## config.mk

```make
export PLATFORM = asap7
export DESIGN_NAME = br_resolve_sched
export DESIGN_NICKNAME = d
export VERILOG_FILES = /design/src/rtl/br_resolve_sched_pkg.sv /design/src/rtl/br_oldest_sel.sv /design/src/rtl/br_resolve_sched.sv
export SDC_FILE = /design/constraint.sdc
export NUM_CORES = 1
export LEC_CHECK = 0
export ABC_AREA = 1
export BUFFER_PORTS_ARGS = -buffer_cell BUFx2_ASAP7_75t_R
export CORE_ASPECT_RATIO = 0.6
export CORE_UTILIZATION = 60
export CORNER = TC
export DETAILED_ROUTE_END_ITERATION = 7
export PLACE_DENSITY = 0.83
export SYNTH_ARGS = -nofsm -noshare
export SYNTH_HDL_FRONTEND = slang
export SYNTH_SLANG_ARGS = --single-unit
```

## constraint.sdc

```tcl
# times in ps, capacitances in fF
create_clock -name clk -period 620 [get_ports clk]
set_input_delay 124 -clock clk [delete_from_list [all_inputs] [get_ports clk]]
set_output_delay 124 -clock clk [all_outputs]
set_load 2 [all_outputs]
```

## src/rtl/br_resolve_sched_pkg.sv

```systemverilog
// Shared branch-resolution definitions: state encodings, tag count and pending-entry record.
package br_resolve_sched_pkg;

    localparam int BR_MASK_W  = 4;
    localparam int BR_STATE_W = 2;

    typedef enum logic [BR_STATE_W-1:0] {
        BR_NO_BRANCH  = 2'd0,
        BR_PR_CORRECT = 2'd1,
        BR_PR_WRONG   = 2'd2
    } br_state_e;

    typedef struct packed {
        logic                 vld;
        logic                 wrong;
        logic [BR_MASK_W-1:0] dep;
    } br_pend_ent_t;

endpackage

```

## src/rtl/br_oldest_sel.sv

```systemverilog
// Picks the oldest candidate tag: one whose dep mask names no other candidate; lowest index on ties.
module br_oldest_sel #(
    parameter int N     = 4,
    parameter int IDX_W = (N > 1) ? $clog2(N) : 1
) (
    input  logic [N-1:0]        cand,
    input  logic [N-1:0][N-1:0] dep,
    output logic                any,
    output logic [IDX_W-1:0]    idx
);

    logic [N-1:0] qual;
    logic         found;

    always_comb begin
        qual  = '0;
        idx   = '0;
        found = 1'b0;
        any   = |cand;
        for (int unsigned i = 0; i < N; i++) begin
            qual[i] = cand[i] && ((dep[i] & cand & ~(N'(1) << i)) == '0);
        end
        for (int unsigned i = 0; i < N; i++) begin
            if (qual[i] && !found) begin
                idx   = IDX_W'(i);
                found = 1'b1;
            end
        end
        // A cyclic dep pattern cannot arise legally; still issue something rather than stall.
        for (int unsigned i = 0; i < N; i++) begin
            if (cand[i] && !found) begin
                idx   = IDX_W'(i);
                found = 1'b1;
            end
        end
    end

endmodule

```

## src/rtl/br_resolve_sched.sv

```systemverilog
// Branch resolution scheduler: tag-indexed pending table, one issue per cycle, mispredicts first.
// Optional macro BR_SCHED_BYPASS_EN: empty-table arrivals issue in their arrival cycle.
module br_resolve_sched #(
    parameter int NUM_BRU    = 2,
    parameter int BR_MASK_W  = br_resolve_sched_pkg::BR_MASK_W,
    parameter int BR_STATE_W = br_resolve_sched_pkg::BR_STATE_W
) (
    input  logic                              clk,
    input  logic                              rst,
    input  logic [NUM_BRU-1:0]                bru_valid_i,
    input  logic [NUM_BRU-1:0][BR_MASK_W-1:0] bru_br_bit_i,
    input  logic [NUM_BRU-1:0][BR_MASK_W-1:0] bru_dep_mask_i,
    input  logic [NUM_BRU-1:0]                bru_wrong_i,
    output logic [BR_STATE_W-1:0]             br_state_o,
    output logic [BR_MASK_W-1:0]              br_dep_mask_o,
    output logic                              recover_o,
    output logic [$clog2(BR_MASK_W):0]        pend_cnt_o
);

    import br_resolve_sched_pkg::*;

    localparam int IDX_W = $clog2(BR_MASK_W);
    localparam int CNT_W = $clog2(BR_MASK_W) + 1;

    br_pend_ent_t tbl     [BR_MASK_W];
    br_pend_ent_t tbl_nxt [BR_MASK_W];
    logic [CNT_W-1:0] cnt_nxt;

    logic [BR_MASK_W-1:0]                vld_vec;
    logic [BR_MASK_W-1:0]                wrong_cand;
    logic [BR_MASK_W-1:0][BR_MASK_W-1:0] dep_vec;
    logic                                w_any;
    logic [IDX_W-1:0]                    w_idx;

    logic                 iss_vld;
    logic                 iss_wrong;
    logic [BR_MASK_W-1:0] iss_tag;
    logic [BR_MASK_W-1:0] iss_mask;
    logic [NUM_BRU-1:0]   byp_sel;
    logic                 keep;

    always_comb begin
        vld_vec    = '0;
        wrong_cand = '0;
        dep_vec    = '0;
        for (int unsigned t = 0; t < BR_MASK_W; t++) begin
            vld_vec[t]    = tbl[t].vld;
            wrong_cand[t] = tbl[t].vld & tbl[t].wrong;
            dep_vec[t]    = tbl[t].dep;
        end
    end

    br_oldest_sel #(.N(BR_MASK_W), .IDX_W(IDX_W)) u_oldest (
        .cand (wrong_cand),
        .dep  (dep_vec),
        .any  (w_any),
        .idx  (w_idx)
    );

    always_comb begin
        iss_vld   = 1'b0;
        iss_wrong = 1'b0;
        iss_tag   = '0;
        iss_mask  = '0;
        byp_sel   = '0;
        if (!rst) begin
            iss_vld = 1'b0;
        end else if (w_any) begin
            iss_vld   = 1'b1;
            iss_wrong = 1'b1;
            iss_tag   = BR_MASK_W'(1) << w_idx;
            iss_mask  = dep_vec[w_idx] | iss_tag;
        end else if (|vld_vec) begin
            for (int unsigned t = 0; t < BR_MASK_W; t++) begin
                if (vld_vec[t] && !iss_vld) begin
                    iss_vld  = 1'b1;
                    iss_tag  = BR_MASK_W'(1) << t;
                    iss_mask = dep_vec[t] | iss_tag;
                end
            end
        end else begin
`ifdef BR_SCHED_BYPASS_EN
            for (int unsigned b = 0; b < NUM_BRU; b++) begin
                if (bru_valid_i[b] && !iss_vld) begin
                    iss_vld    = 1'b1;
                    iss_wrong  = bru_wrong_i[b];
                    iss_tag    = bru_br_bit_i[b];
                    iss_mask   = bru_dep_mask_i[b] | bru_br_bit_i[b];
                    byp_sel[b] = 1'b1;
                end
            end
`else
            iss_vld = 1'b0;
`endif
        end
    end

    assign br_state_o    = !iss_vld ? BR_STATE_W'(BR_NO_BRANCH)
                         : iss_wrong ? BR_STATE_W'(BR_PR_WRONG) : BR_STATE_W'(BR_PR_CORRECT);
    assign br_dep_mask_o = iss_mask;
    assign recover_o     = iss_vld & iss_wrong;

    // Issued tag is retired, its dependents squashed on a mispredict, and its bit dropped everywhere else.
    always_comb begin
        keep    = 1'b0;
        cnt_nxt = '0;
        for (int unsigned t = 0; t < BR_MASK_W; t++) begin
            tbl_nxt[t]     = tbl[t];
            tbl_nxt[t].dep = tbl[t].dep & ~iss_tag;
            if (iss_tag[t] || (iss_wrong && ((tbl[t].dep & iss_tag) != '0))) begin
                tbl_nxt[t] = '0;
            end
        end
        for (int unsigned b = 0; b < NUM_BRU; b++) begin
            keep = bru_valid_i[b] && !byp_sel[b]
                && !(iss_wrong && ((bru_dep_mask_i[b] & iss_tag) != '0));
            for (int unsigned t = 0; t < BR_MASK_W; t++) begin
                if (keep && bru_br_bit_i[b][t]) begin
                    tbl_nxt[t].vld   = 1'b1;
                    tbl_nxt[t].wrong = bru_wrong_i[b];
                    tbl_nxt[t].dep   = bru_dep_mask_i[b] & ~iss_tag;
                end
            end
        end
        for (int unsigned t = 0; t < BR_MASK_W; t++) begin
            cnt_nxt = cnt_nxt + CNT_W'(tbl_nxt[t].vld);
        end
    end

    always_ff @(posedge clk) begin
        if (!rst) begin
            for (int unsigned t = 0; t < BR_MASK_W; t++) begin
                tbl[t] <= '0;
            end
            pend_cnt_o <= '0;
        end else begin
            for (int unsigned t = 0; t < BR_MASK_W; t++) begin
                tbl[t] <= tbl_nxt[t];
            end
            pend_cnt_o <= cnt_nxt;
        end
    end

`ifndef SYNTHESIS
    always_ff @(posedge clk) begin
        if (rst) begin
            for (int unsigned b = 0; b < NUM_BRU; b++) begin
                for (int unsigned t = 0; t < BR_MASK_W; t++) begin
                    if (bru_valid_i[b] && bru_br_bit_i[b][t]) begin
                        assert (!tbl[t].vld)
                            else $error("arrival on tag %0d already pending", t);
                    end
                end
            end
        end
    end
`endif

endmodule

```

## asap7_excerpts/config.mk

```make
# From asap7/config.mk (excerpt)
# A value set with ?= is a default, which the design's own settings replace.
export DONT_USE_CELLS          = *x1p*_ASAP7* *xp*_ASAP7*
export DONT_USE_CELLS          += SDF* ICG*
export IO_PLACER_H             ?= M4
export IO_PLACER_V             ?= M5
export MIN_ROUTING_LAYER       ?= M2
export MIN_CLK_ROUTING_LAYER   ?= M4
export MAX_ROUTING_LAYER       ?= M7
```

## asap7_excerpts/tech.lef

```lef
# From asap7/lef/asap7_tech_1x_201209.lef (excerpt)
LAYER M1
  TYPE ROUTING ;
  DIRECTION VERTICAL ;
  PITCH 0.036 ;
  WIDTH 0.018 ;
END M1
LAYER M2
  TYPE ROUTING ;
  DIRECTION HORIZONTAL ;
  WIDTH 0.018 ;
  PITCH 0.045 0.036 ;
END M2
LAYER M3
  TYPE ROUTING ;
  DIRECTION VERTICAL ;
  PITCH 0.036 ;
  WIDTH 0.018 ;
END M3
LAYER M4
  TYPE ROUTING ;
  DIRECTION HORIZONTAL ;
  PITCH 0.048 ;
  WIDTH 0.024 ;
END M4
LAYER M5
  TYPE ROUTING ;
  DIRECTION VERTICAL ;
  PITCH 0.048 ;
  WIDTH 0.024 ;
END M5
LAYER M6
  TYPE ROUTING ;
  DIRECTION HORIZONTAL ;
  PITCH 0.064 ;
  WIDTH 0.032 ;
END M6
LAYER M7
  TYPE ROUTING ;
  DIRECTION VERTICAL ;
  PITCH 0.064 ;
  WIDTH 0.032 ;
  TYPE ROUTING ;
  DIRECTION VERTICAL ;
END M7
# From asap7/lef/asap7sc7p5t_28_R_1x_220121a.lef (excerpt)
SITE asap7sc7p5t
  CLASS CORE ;
  SIZE 0.054 BY 0.270 ;
END asap7sc7p5t
```

## asap7_excerpts/setRC.tcl

```tcl
# From asap7/setRC.tcl (excerpt)
# Resistance in kohm and capacitance in fF, per um of wire. Final timing uses extracted values instead.
set_layer_rc -layer M2 -resistance 4.62311E-02 -capacitance 1.84542E-01
set_layer_rc -layer M3 -resistance 3.63251E-02 -capacitance 1.53955E-01
set_layer_rc -layer M4 -resistance 2.03083E-02 -capacitance 1.89434E-01
set_layer_rc -layer M5 -resistance 1.93005E-02 -capacitance 1.71593E-01
set_layer_rc -layer M6 -resistance 1.18619E-02 -capacitance 1.76146E-01
set_layer_rc -layer M7 -resistance 1.25311E-02 -capacitance 1.47030E-01
set_wire_rc -signal -resistance 3.23151E-02 -capacitance 1.73323E-01
set_wire_rc -clock -resistance 5.13971E-02 -capacitance 1.44549E-01
```

## asap7_excerpts/cells.lib

```liberty
/* Excerpt of the cell library that the flow read, with its values unchanged. It holds, for a
   selection of cell families, the type with the most instances after synthesis. Some cells of the
   worst setup path after layout are included. Delay tables are given for some arcs of that path,
   cut to the rows and columns near its slews and loads. Of an arc's conditions, only those that set
   its delay on the path are kept. Units and nominal conditions, the same in each file, are given
   once. Other cells, attributes and tables are omitted. */
/* asap7/lib/NLDM/asap7sc7p5t_AO_RVT_TT_nldm_211120.lib.gz */
library (asap7sc7p5t_AO_RVT_TT_nldm_211120) {
  delay_model : table_lookup;
  capacitive_load_unit (1,ff);
  leakage_power_unit : "1pW";
  time_unit : "1ps";
  voltage_unit : "1V";
  input_threshold_pct_fall : 50;
  input_threshold_pct_rise : 50;
  nom_temperature : 25;
  nom_voltage : 0.7;
  output_threshold_pct_fall : 50;
  output_threshold_pct_rise : 50;
  slew_lower_threshold_pct_fall : 10;
  slew_lower_threshold_pct_rise : 10;
  slew_upper_threshold_pct_fall : 90;
  slew_upper_threshold_pct_rise : 90;
  operating_conditions (PVT_0P7V_25C) {
    process : 1;
    temperature : 25;
    voltage : 0.7;
  }
  cell (AOI21x1_ASAP7_75t_R) {
    area : 0.11664;
    leakage_power () {
      value : 126.959;
    }
    pin (Y) {
      direction : output;
      function : "(!A1 * !B) + (!A2 * !B)";
      max_capacitance : 23.04;
    }
    pin (A1) {
      direction : input;
      capacitance : 1.11252;
    }
    pin (A2) {
      direction : input;
      capacitance : 0.963289;
    }
    pin (B) {
      direction : input;
      capacitance : 1.13437;
    }
  }
}
/* asap7/lib/NLDM/asap7sc7p5t_INVBUF_RVT_TT_nldm_220122.lib.gz */
library (asap7sc7p5t_INVBUF_RVT_TT_nldm_211120) {
  lu_table_template (delay_template_7x7_x1) {
    variable_1 : input_net_transition;
    variable_2 : total_output_net_capacitance;
  }
  cell (INVx1_ASAP7_75t_R) {
    area : 0.04374;
    leakage_power () {
      value : 51.1588;
    }
    pin (Y) {
      direction : output;
      function : "!A";
      max_capacitance : 46.08;
    }
    pin (A) {
      direction : input;
      capacitance : 0.619928;
    }
  }
  cell (INVx2_ASAP7_75t_R) {
    area : 0.05832;
    pin (Y) {
      direction : output;
      function : "!A";
      max_capacitance : 92.16;
      timing () {
        related_pin : "A";
        timing_sense : negative_unate;
        timing_type : combinational;
        cell_rise (delay_template_7x7_x1) {
          index_1 ("5, 10, 20");
          index_2 ("1.44, 2.88, 5.76, 11.52");
          values ( \
            "6.49347, 9.41474, 15.2047, 26.5584", \
            "8.27935, 11.1874, 16.9408, 28.3718", \
            "11.0707, 14.8192, 20.7805, 32.1129" \
          );
        }
      }
    }
    pin (A) {
      direction : input;
      capacitance : 1.19281;
    }
  }
}
/* asap7/lib/NLDM/asap7sc7p5t_OA_RVT_TT_nldm_211120.lib.gz */
library (asap7sc7p5t_OA_RVT_TT_nldm_211120) {
  lu_table_template (delay_template_7x7_x1) {
    variable_1 : input_net_transition;
    variable_2 : total_output_net_capacitance;
  }
  cell (OAI21x1_ASAP7_75t_R) {
    area : 0.11664;
    pin (Y) {
      direction : output;
      function : "(!A1 * !A2) + (!B)";
      max_capacitance : 46.08;
      timing () {
        related_pin : "A2";
        timing_sense : negative_unate;
        timing_type : combinational;
        cell_rise (delay_template_7x7_x1) {
          index_1 ("5, 10, 20");
          index_2 ("2.88, 5.76");
          values ( \
            "18.7966, 29.9517", \
            "20.1832, 31.3675", \
            "22.8561, 34.0502" \
          );
        }
      }
    }
    pin (A1) {
      direction : input;
      capacitance : 1.1124;
    }
    pin (A2) {
      direction : input;
      capacitance : 0.952497;
    }
    pin (B) {
      direction : input;
      capacitance : 1.25069;
    }
  }
}
/* asap7/lib/NLDM/asap7sc7p5t_SEQ_RVT_TT_nldm_220123.lib */
library (asap7sc7p5t_SEQ_RVT_TT_nldm_220123) {
  lu_table_template (delay_template_7x7) {
    variable_1 : input_net_transition;
    variable_2 : total_output_net_capacitance;
  }
  cell (DFFHQNx1_ASAP7_75t_R) {
    area : 0.2916;
    leakage_power () {
      value : 229.737;
    }
    pin (QN) {
      direction : output;
      function : "IQN";
      max_capacitance : 46.08;
    }
    pin (CLK) {
      direction : input;
      capacitance : 0.474736;
    }
    pin (D) {
      direction : input;
      capacitance : 0.558822;
    }
    ff (IQN,IQNN) {
      clocked_on : "CLK";
      next_state : "!D";
    }
  }
  cell (DFFHQNx2_ASAP7_75t_R) {
    area : 0.30618;
    pin (QN) {
      direction : output;
      function : "IQN";
      max_capacitance : 92.16;
      timing () {
        related_pin : "CLK";
        timing_sense : non_unate;
        timing_type : rising_edge;
        cell_fall (delay_template_7x7) {
          index_1 ("40, 80");
          index_2 ("2.88, 5.76");
          values ( \
            "73.7106, 83.1076", \
            "81.5261, 90.9239" \
          );
        }
      }
    }
    pin (CLK) {
      direction : input;
      capacitance : 0.474859;
    }
    pin (D) {
      direction : input;
      capacitance : 0.559029;
    }
    ff (IQN,IQNN) {
      clocked_on : "CLK";
      next_state : "!D";
    }
  }
}
/* asap7/lib/NLDM/asap7sc7p5t_SIMPLE_RVT_TT_nldm_211120.lib.gz */
library (asap7sc7p5t_SIMPLE_RVT_TT_nldm_211120) {
  lu_table_template (delay_template_7x7_x1) {
    variable_1 : input_net_transition;
    variable_2 : total_output_net_capacitance;
  }
  cell (AND2x2_ASAP7_75t_R) {
    area : 0.08748;
    pin (Y) {
      direction : output;
      function : "(A * B)";
      max_capacitance : 92.16;
      timing () {
        related_pin : "B";
        timing_sense : positive_unate;
        timing_type : combinational;
        cell_fall (delay_template_7x7_x1) {
          index_1 ("20, 40, 80");
          index_2 ("1.44, 2.88");
          values ( \
            "24.3725, 27.4639", \
            "30.8326, 34.0313", \
            "39.9316, 43.3393" \
          );
        }
      }
    }
    pin (A) {
      direction : input;
      capacitance : 0.483326;
    }
    pin (B) {
      direction : input;
      capacitance : 0.526322;
    }
  }
  cell (FAx1_ASAP7_75t_R) {
    area : 0.20412;
    pin (CON) {
      direction : output;
      function : "(!A * !B) + (!A * !CI) + (!B * !CI)";
      max_capacitance : 46.08;
    }
    pin (SN) {
      direction : output;
      function : "(A * B * !CI) + (A * !B * CI) + (!A * B * CI) + (!A * !B * !CI)";
      max_capacitance : 46.08;
      timing () {
        related_pin : "CON";
        timing_sense : negative_unate;
        timing_type : combinational_fall;
        when : "(A * B * !CI)";
        cell_fall (delay_template_7x7_x1) {
          index_1 ("40, 80");
          index_2 ("0.72, 1.44, 2.88");
          values ( \
            "18.2866, 23.1746, 31.0126", \
            "23.8213, 30.5483, 41.0534" \
          );
        }
      }
    }
    pin (A) {
      direction : input;
      capacitance : 1.82696;
    }
    pin (B) {
      direction : input;
      capacitance : 1.99671;
    }
    pin (CI) {
      direction : input;
      capacitance : 1.49446;
    }
  }
  cell (NAND2x1_ASAP7_75t_R) {
    area : 0.08748;
    leakage_power () {
      value : 91.2355;
    }
    pin (Y) {
      direction : output;
      function : "(!A) + (!B)";
      max_capacitance : 46.08;
      timing () {
        related_pin : "B";
        timing_sense : negative_unate;
        timing_type : combinational;
        cell_rise (delay_template_7x7_x1) {
          index_1 ("10, 20, 40");
          index_2 ("0.72, 1.44, 2.88");
          values ( \
            "10.162, 13.1686, 19.0423", \
            "13.3084, 16.7799, 22.6515", \
            "17.7759, 22.5123, 29.8862" \
          );
        }
      }
    }
    pin (A) {
      direction : input;
      capacitance : 0.990183;
    }
    pin (B) {
      direction : input;
      capacitance : 0.990331;
    }
  }
  cell (NOR2x1_ASAP7_75t_R) {
    area : 0.08748;
    leakage_power () {
      value : 82.0628;
    }
    pin (Y) {
      direction : output;
      function : "(!A * !B)";
      max_capacitance : 46.08;
      timing () {
        related_pin : "B";
        timing_sense : negative_unate;
        timing_type : combinational;
        cell_fall (delay_template_7x7_x1) {
          index_1 ("10, 20, 40");
          index_2 ("2.88, 5.76");
          values ( \
            "16.4448, 25.7787", \
            "19.867, 29.299", \
            "26.2043, 36.3938" \
          );
        }
      }
    }
    pin (A) {
      direction : input;
      capacitance : 1.00136;
    }
    pin (B) {
      direction : input;
      capacitance : 1.01718;
    }
  }
}
```

### Word-level counts from Yosys, hierarchy flattened

Memory sizes are Yosys's and may differ from the RTL's.
Cells that the tools add are included.

* output and inout bits: 10
* memories kept: 1
* memory bits (writable): 24
* register bits: 3
* logic and storage cells: 160
* bits of input ports: 22

* multiplexer cells: 68
* bitwise logic cells: 27
* add/subtract/negate cells: 3
* $lt $le $gt $ge: 1
* shifts and indexed selects: 1
* reductions and logical operators: 58

Memory list
* tbl: depth 4, width 6, rd ports 4, clocked after Yosys merged registers in 0, write ports 4, RTL line br_resolve_sched.sv:25 `br_pend_ent_t tbl [BR_MASK_W];`

Operator list (count)
* $mux W6: 16
* $and A4 B4 Y4: 15
* $mux W4: 14
* $logic_and A1 B1 Y1: 30
* $mux W1: 29
* $reduce_bool A4 Y1: 6
* $logic_not A4 Y1: 4
* $mux W2: 8
* $logic_not A1 Y1: 12
* $bmux W4 S2: 1
* $reduce_or A4 Y1: 2
* $and A1 B1 Y1: 5
* $logic_or A1 B1 Y1: 4
* $not A4 Y4: 1
* $or A1 B1 Y1: 4
* $or A4 B4 Y4: 1
* $shl A1 B2 Y4 const A: 1
* $add A2 B1 Y3: 1
* $add A3 B1 Y3: 1
* $and A3 B3 Y3: 1
* $lt A2 B3 Y1 const B: 1
* $add A1 B1 Y2: 1

### Depth between registers and ports, before layout

An unclocked memory read counts as a cell.

* word-level depth: 41
* gate-level depth with buffers: 23
* mapped depth without buffers: 22

### Cells and area by module

A second synthesis with hierarchy kept.

* cell total of the unflattened synthesis: 345
* area, all modules: 39.512 um^2

Modules (own cells, without submodules)
* br_resolve_sched: times used 1, area an instance 35.138 um^2, cells an instance 302, seq. area each 7.873 um^2
* br_oldest_sel: times used 1, area an instance 4.374 um^2, cells an instance 43, seq. area each 0.000 um^2

### Worst setup path after synthesis

OpenSTA, ideal clock, no wires.

* kind: register to register
* start point: mem tbl[2][5] in the netlist's numbering
* end point: reg pend_cnt_o[1]
* period minus slack after synthesis: 596.3 ps
* required time: 599.5 ps
* slack: 23.7 ps
* data arrival time: 575.8 ps
* cell stages (with the launch flop): 22
* path buffers: 0
* library setup time: 20.5 ps
* cell sequence: DFFHQNx1 NOR2x2 INVx4 AOI21x1 NAND2x1 NAND2x2 NOR3x1 NOR2x1 NAND2x1 AOI21x1 NAND2x1 NAND2x1 OAI21x1 NAND3x1 INVx4 NOR2x2 OAI21x1 FAx1 INVx1 OAI21x1 AND2x2 NOR2x1

RTL lines
* start, declared: RTL line br_resolve_sched.sv:25
* end signal, assigned: RTL line br_resolve_sched.sv:140 `pend_cnt_o <= cnt_nxt;`
* end, declared: RTL line br_resolve_sched.sv:17 `output logic [$clog2(BR_MASK_W):0] pend_cnt_o`

### Cells and area after synthesis, for the excerpt's cell types

Instances and area
* NAND2x1: count 53, area of all instances 4.636 um^2
* INVx1: count 49, area of all instances 2.143 um^2
* AOI21x1: count 35, area of all instances 4.082 um^2
* NOR2x1: count 33, area of all instances 2.887 um^2
* DFFHQNx1: count 23, area of all instances 6.707 um^2
* OAI21x1: count 23, area of all instances 2.683 um^2
* AND2x2: count 14, area of all instances 1.225 um^2
* INVx2: count 2, area of all instances 0.117 um^2
* FAx1: count 1, area of all instances 0.204 um^2
* types not in the excerpt (24): count 114, area of all instances 14.390 um^2
* total: count 347, area of all instances 39.074 um^2

### Cell delays on the worst setup path of the routed design

Extracted parasitics: loads include the wires, and delays are computed at the effective capacitance, not at the whole load.

* kind: register to register
* launch clock arrival: 51.9 ps

Arc by arc
* DFFHQNx2: arc CLK -> QN, edge in and out rise -> fall, wire delay to the input 0.0 ps, slew at the input 45.0 ps, load 5.40 fF, arc delay 82.7 ps, output arrival 134.6 ps
* NOR2x1: arc B -> Y, edge in and out fall -> rise, wire delay to the input 0.5 ps, slew at the input 40.5 ps, load 4.65 fF, arc delay 34.9 ps, output arrival 170.0 ps
* NAND2x1: arc B -> Y, edge in and out rise -> fall, wire delay to the input 0.4 ps, slew at the input 49.9 ps, load 1.03 fF, arc delay 15.5 ps, output arrival 186.0 ps
* NAND2x1: arc A -> Y, edge in and out fall -> rise, wire delay to the input 0.1 ps, slew at the input 18.3 ps, load 1.11 fF, arc delay 16.7 ps, output arrival 202.8 ps
* NOR2x1: arc B -> Y, edge in and out rise -> fall, wire delay to the input 0.1 ps, slew at the input 18.0 ps, load 3.16 fF, arc delay 19.9 ps, output arrival 222.8 ps
* NOR2x2: arc A -> Y, edge in and out fall -> rise, wire delay to the input 0.4 ps, slew at the input 28.2 ps, load 3.21 fF, arc delay 18.8 ps, output arrival 241.9 ps
* NAND2x2: arc B -> Y, edge in and out rise -> fall, wire delay to the input 0.2 ps, slew at the input 23.5 ps, load 3.87 fF, arc delay 15.5 ps, output arrival 257.6 ps
* OAI21x1: arc A2 -> Y, edge in and out fall -> rise, wire delay to the input 0.3 ps, slew at the input 19.1 ps, load 4.86 fF, arc delay 30.1 ps, output arrival 288.0 ps
* NAND2x1: arc A -> Y, edge in and out rise -> fall, wire delay to the input 0.5 ps, slew at the input 50.4 ps, load 1.77 fF, arc delay 18.6 ps, output arrival 307.2 ps
* AOI21x1: arc A2 -> Y, edge in and out fall -> rise, wire delay to the input 0.1 ps, slew at the input 24.5 ps, load 3.10 fF, arc delay 24.7 ps, output arrival 331.9 ps
* NAND2x1: arc B -> Y, edge in and out rise -> fall, wire delay to the input 0.4 ps, slew at the input 49.9 ps, load 1.15 fF, arc delay 16.2 ps, output arrival 348.6 ps
* NAND2x1: arc B -> Y, edge in and out fall -> rise, wire delay to the input 0.1 ps, slew at the input 19.2 ps, load 1.22 fF, arc delay 15.4 ps, output arrival 364.1 ps
* OAI21x1: arc A1 -> Y, edge in and out rise -> fall, wire delay to the input 0.1 ps, slew at the input 19.7 ps, load 5.41 fF, arc delay 24.2 ps, output arrival 388.4 ps
* AND3x4: arc A -> Y, edge in and out fall -> fall, wire delay to the input 0.8 ps, slew at the input 46.2 ps, load 4.53 fF, arc delay 39.1 ps, output arrival 428.3 ps
* INVx2: arc A -> Y, edge in and out fall -> rise, wire delay to the input 0.8 ps, slew at the input 15.9 ps, load 3.71 fF, arc delay 14.9 ps, output arrival 444.0 ps
* NAND2x1: arc B -> Y, edge in and out rise -> fall, wire delay to the input 0.4 ps, slew at the input 20.1 ps, load 0.90 fF, arc delay 10.9 ps, output arrival 455.3 ps
* INVx1: arc A -> Y, edge in and out fall -> rise, wire delay to the input 0.1 ps, slew at the input 12.2 ps, load 2.37 fF, arc delay 16.0 ps, output arrival 471.4 ps
* NAND2x2: arc B -> Y, edge in and out rise -> fall, wire delay to the input 0.3 ps, slew at the input 24.4 ps, load 2.81 fF, arc delay 13.8 ps, output arrival 485.5 ps
* FAx1: arc B -> CON, edge in and out fall -> rise, wire delay to the input 0.3 ps, slew at the input 16.1 ps, load 2.55 fF, arc delay 38.5 ps, output arrival 524.3 ps
* FAx1: arc CON -> SN, edge in and out rise -> fall, wire delay to the input 0.0 ps, slew at the input 63.5 ps, load 0.68 fF, arc delay 21.2 ps, output arrival 545.5 ps
* INVx1: arc A -> Y, edge in and out fall -> rise, wire delay to the input 0.0 ps, slew at the input 28.3 ps, load 3.93 fF, arc delay 28.1 ps, output arrival 573.7 ps
* OAI21x1: arc B -> Y, edge in and out rise -> fall, wire delay to the input 0.3 ps, slew at the input 40.6 ps, load 3.07 fF, arc delay 25.7 ps, output arrival 599.7 ps
* AND2x2: arc B -> Y, edge in and out fall -> fall, wire delay to the input 0.2 ps, slew at the input 30.4 ps, load 1.14 fF, arc delay 27.1 ps, output arrival 626.9 ps
* NOR2x1: arc A -> Y, edge in and out fall -> rise, wire delay to the input 0.1 ps, slew at the input 10.0 ps, load 0.61 fF, arc delay 10.6 ps, output arrival 637.6 ps

* data arrival time: 637.7 ps
* required time: 659.7 ps
* slack: 22.0 ps

==> results.sh <==
export IMPL_status="completed"
export IMPL_mostFrequentLayoutCell="NAND2x1"
export IMPL_fillerInstances=333
export IMPL_die_area_um2=102
export IMPL_grt_pass1_wl_um=1490
export IMPL_first_iter_violations=74
export IMPL_overflow=0
export IMPL_grtUsageTotal=0.116
export IMPL_die_w_um=12.4
export IMPL_ys_seq_area_frac=0.172
export IMPL_fin_ws_ps=22.0
export IMPL_htreeDepth=1
export IMPL_drt_m2_wl_um=358
export IMPL_synthCells=347
export IMPL_critPathKind="flop to flop"
export IMPL_yosysUniqueCellTypes=33
export IMPL_final_hold_violation_count=0
export IMPL_final_cell_mix="NAND2x1, INVx1, AOI21x1"
export IMPL_reg2reg_slack_ps=22
export IMPL_cts_buffers=3
export IMPL_final_period_utilization=0.964
export IMPL_rsz0062_at_grt="no"
export IMPL_period_minus_slack_ps=598
export IMPL_core_area_um2=61.6
export IMPL_setup_viol=0
export IMPL_first_pass_iters=4
export IMPL_clkSinkCount=23
export IMPL_wl_per_cell_um=2.12
export IMPL_root_buffer="BUFx2"
export IMPL_yosys_area_top_type="DFFHQNx1"
export IMPL_crit_slowest_cell="DFFHQNx2"
export IMPL_critPathLaunchType="flop"
export IMPL_synthArstFlopShare=0
export IMPL_required_ps=660
export IMPL_io_buffers=31
export IMPL_p_leak_uw=0.0381
export IMPL_die_h_um=8.25
export IMPL_hp_start="tbl[1][4]$_SDFFE_PN0P_"
export IMPL_dr_wl_m4_um=158
export IMPL_final_nets=423
export IMPL_synth_avg_cell_area_um2=0.113
export IMPL_rr_startpoint="tbl[0][5]$_SDFF_PN0_"
export IMPL_r2r_worst_path_cells=22
export IMPL_worst_pin_slew_ps=99.3
export IMPL_synth_main_ff_cell="DFFHQNx1"
export IMPL_place_hpwl_um=786
export IMPL_ys_warn_count=1
export IMPL_pre_cts_ws_ps=8.92
export IMPL_powerDensity_nw_per_um2=3860
export IMPL_diodes=0
export IMPL_drt_total_wl_um=939
export IMPL_postCtsHoldBufs=0
export IMPL_drc=0
export IMPL_start_util=0.634
export IMPL_crit_chain="NOR2x1, NAND2x1, NAND2x1, NOR2x1, NOR2x2, NAND2x2, OAI21x1, NAND2x1, AOI21x1, NAND2x1, NAND2x1, OAI21x1, AND3x4, INVx2, NAND2x1, INVx1, NAND2x2, FAx1, INVx1, OAI21x1, AND2x2, NOR2x1"
export IMPL_row_count=22
export IMPL_cap_viol_max_count=0
export IMPL_timing_fmax_mhz=1670
export IMPL_startpoint="tbl[0][5]$_SDFF_PN0_"
export IMPL_worstHoldPathType="flop to flop"
export IMPL_crit_top_cell="NAND2x1"
export IMPL_worstPathMaxFanout=5
export IMPL_cts_max_path_buffers=2
export IMPL_slew_viol_final=0
export IMPL_ys_ff_latch=23
export IMPL_max_stage_delay_ps=83
export IMPL_vdd_drop_max_mv=2.11
export IMPL_ant_nets=0
export IMPL_wl_m3_um=406
export IMPL_clock_latency_ps=52
export IMPL_ios=32
export IMPL_grt_max_degree=15
export IMPL_r2r_end="pend_cnt_o[1]$_SDFF_PN0_"
export IMPL_fin_worst_skew_ps=5.31
export IMPL_hold_path_depth=2
export IMPL_relSlewSlack=0.690
export IMPL_cts_tree="built"
export IMPL_synth_top_area_share=0.172
export IMPL_vias=3252
export IMPL_crit_path_end_kind="flop"
export IMPL_ys_top_cells_by_area="DFFHQNx1, NAND2x1, AOI21x1"
export IMPL_syn_cell_area_um2=39.1
export IMPL_whs_ps=78.3
export IMPL_clk_pin_slew_ps=45
export IMPL_viasPerCell=7.34
export IMPL_syn2layout_area_growth_pct=14.9
export IMPL_grt_pass1_vias=2969
export IMPL_worstHoldEndpoint="tbl[1][4]$_SDFFE_PN0P_"
export IMPL_gp_congestion=0.605
export IMPL_drive_gt1_frac=0.273
export IMPL_arrival_ps=638
export IMPL_syn_nets=370
export IMPL_finalSetupTns_ps=0
[routing by layer]
metal,part of all wire,vias up,global-route usage
M6,0,0,0
M5,0.016,0,0.0163
M1,-,1248,-
M7,0,-,0
M3,0.43,291,0.208
M4,0.17,29,0.0408
M2,0.38,1684,0.302
[sequential cells by signal, summed over array words and instances (netlist names)]
| name | cells |
|---|---|
| pend_cnt_o | 3 |
| tbl | 20 |
[area by class of cell]
cell class	instances	area, µm²	area share
timing repair buffer	58	4.62	0.103
tap	44	1.28	0.0286
clock buffer	4	0.656	0.0146
multi-input combinational	259	29.0	0.646
sequential	23	6.74	0.150
inverter	55	2.61	0.0582
[power by group]
part	leakage (µW)	switching, µW	internal [µW]
logic	0.0318	51.0	31.6
clock network	0.000921	15.2	21.0
registers	0.00530	4.41	50.0
[cell families (layout without fill, tap and decap cells)]
logic type | count (synthesis) | in the layout | synth area share
buffers and inverters | 65 | 117 | 0.0903
AND/OR/NAND/NOR | 156 | 156 | 0.431
adder cells (fa/ha/maj) | 1 | 1 | 0.00522
AO/OA/AOI/OAI | 102 | 102 | 0.301
flip-flops | 23 | 23 | 0.172
[worst max-delay path: cells and delay by family, from the launching register on]
family                   cells  cell delay, ps
flip-flops                   1              83
adder cells (fa/ha/maj)      1              60
buffers and inverters        3              59
AO/OA/AOI/OAI                4             105
AND/OR/NAND/NOR             14             273
[what timing repair did]
| item | in CTS | in global routing |
|---|---|---|
| resized for setup | 0 | 5 |
| endpoints found under the hold margin | 0 | 0 |
| setup buffers | 0 | 11 |
| setup endpoints to repair | 0 | 2 |
[worst max path at each step]
stage | end | cells past startpoint
after global placement | pend_cnt_o[1]$_SDFF_PN0_ | 19
after detailed placement | pend_cnt_o[1]$_SDFF_PN0_ | 20
after global routing | pend_cnt_o[1]$_SDFF_PN0_ | 22
after floorplan | pend_cnt_o[1]$_SDFF_PN0_ | 21
final | pend_cnt_o[1]$_SDFF_PN0_ | 22
after CTS | pend_cnt_o[1]$_SDFF_PN0_ | 20
[synth_stat cells, drive strengths merged (2+ instances only)]
cell type,n
NAND2,58
INV,55
NOR2,39
AOI21,35
DFFHQN,23
OAI21,23
NAND3,21
AO21,18
AND2,15
AND3,10
BUF,10
NOR3,10
AO221,7
OA21,7
AO22,5
AOI22,3
AOI211,2
OR3,2
[per-stage QoR]
step           instances  area (µm²)  power, µW  utilization
6_report             443        44.9        173        0.729
3_5_place_dp         428        43.1        135        0.700
2_1_floorplan        347        39.1        119            -
5_1_grt              443        44.9        178        0.729
4_1_cts              432        43.8        170        0.710
3_3_place_gp         428        43.1        135        0.700
No activity file was read; power rests on OpenSTA's default activity.
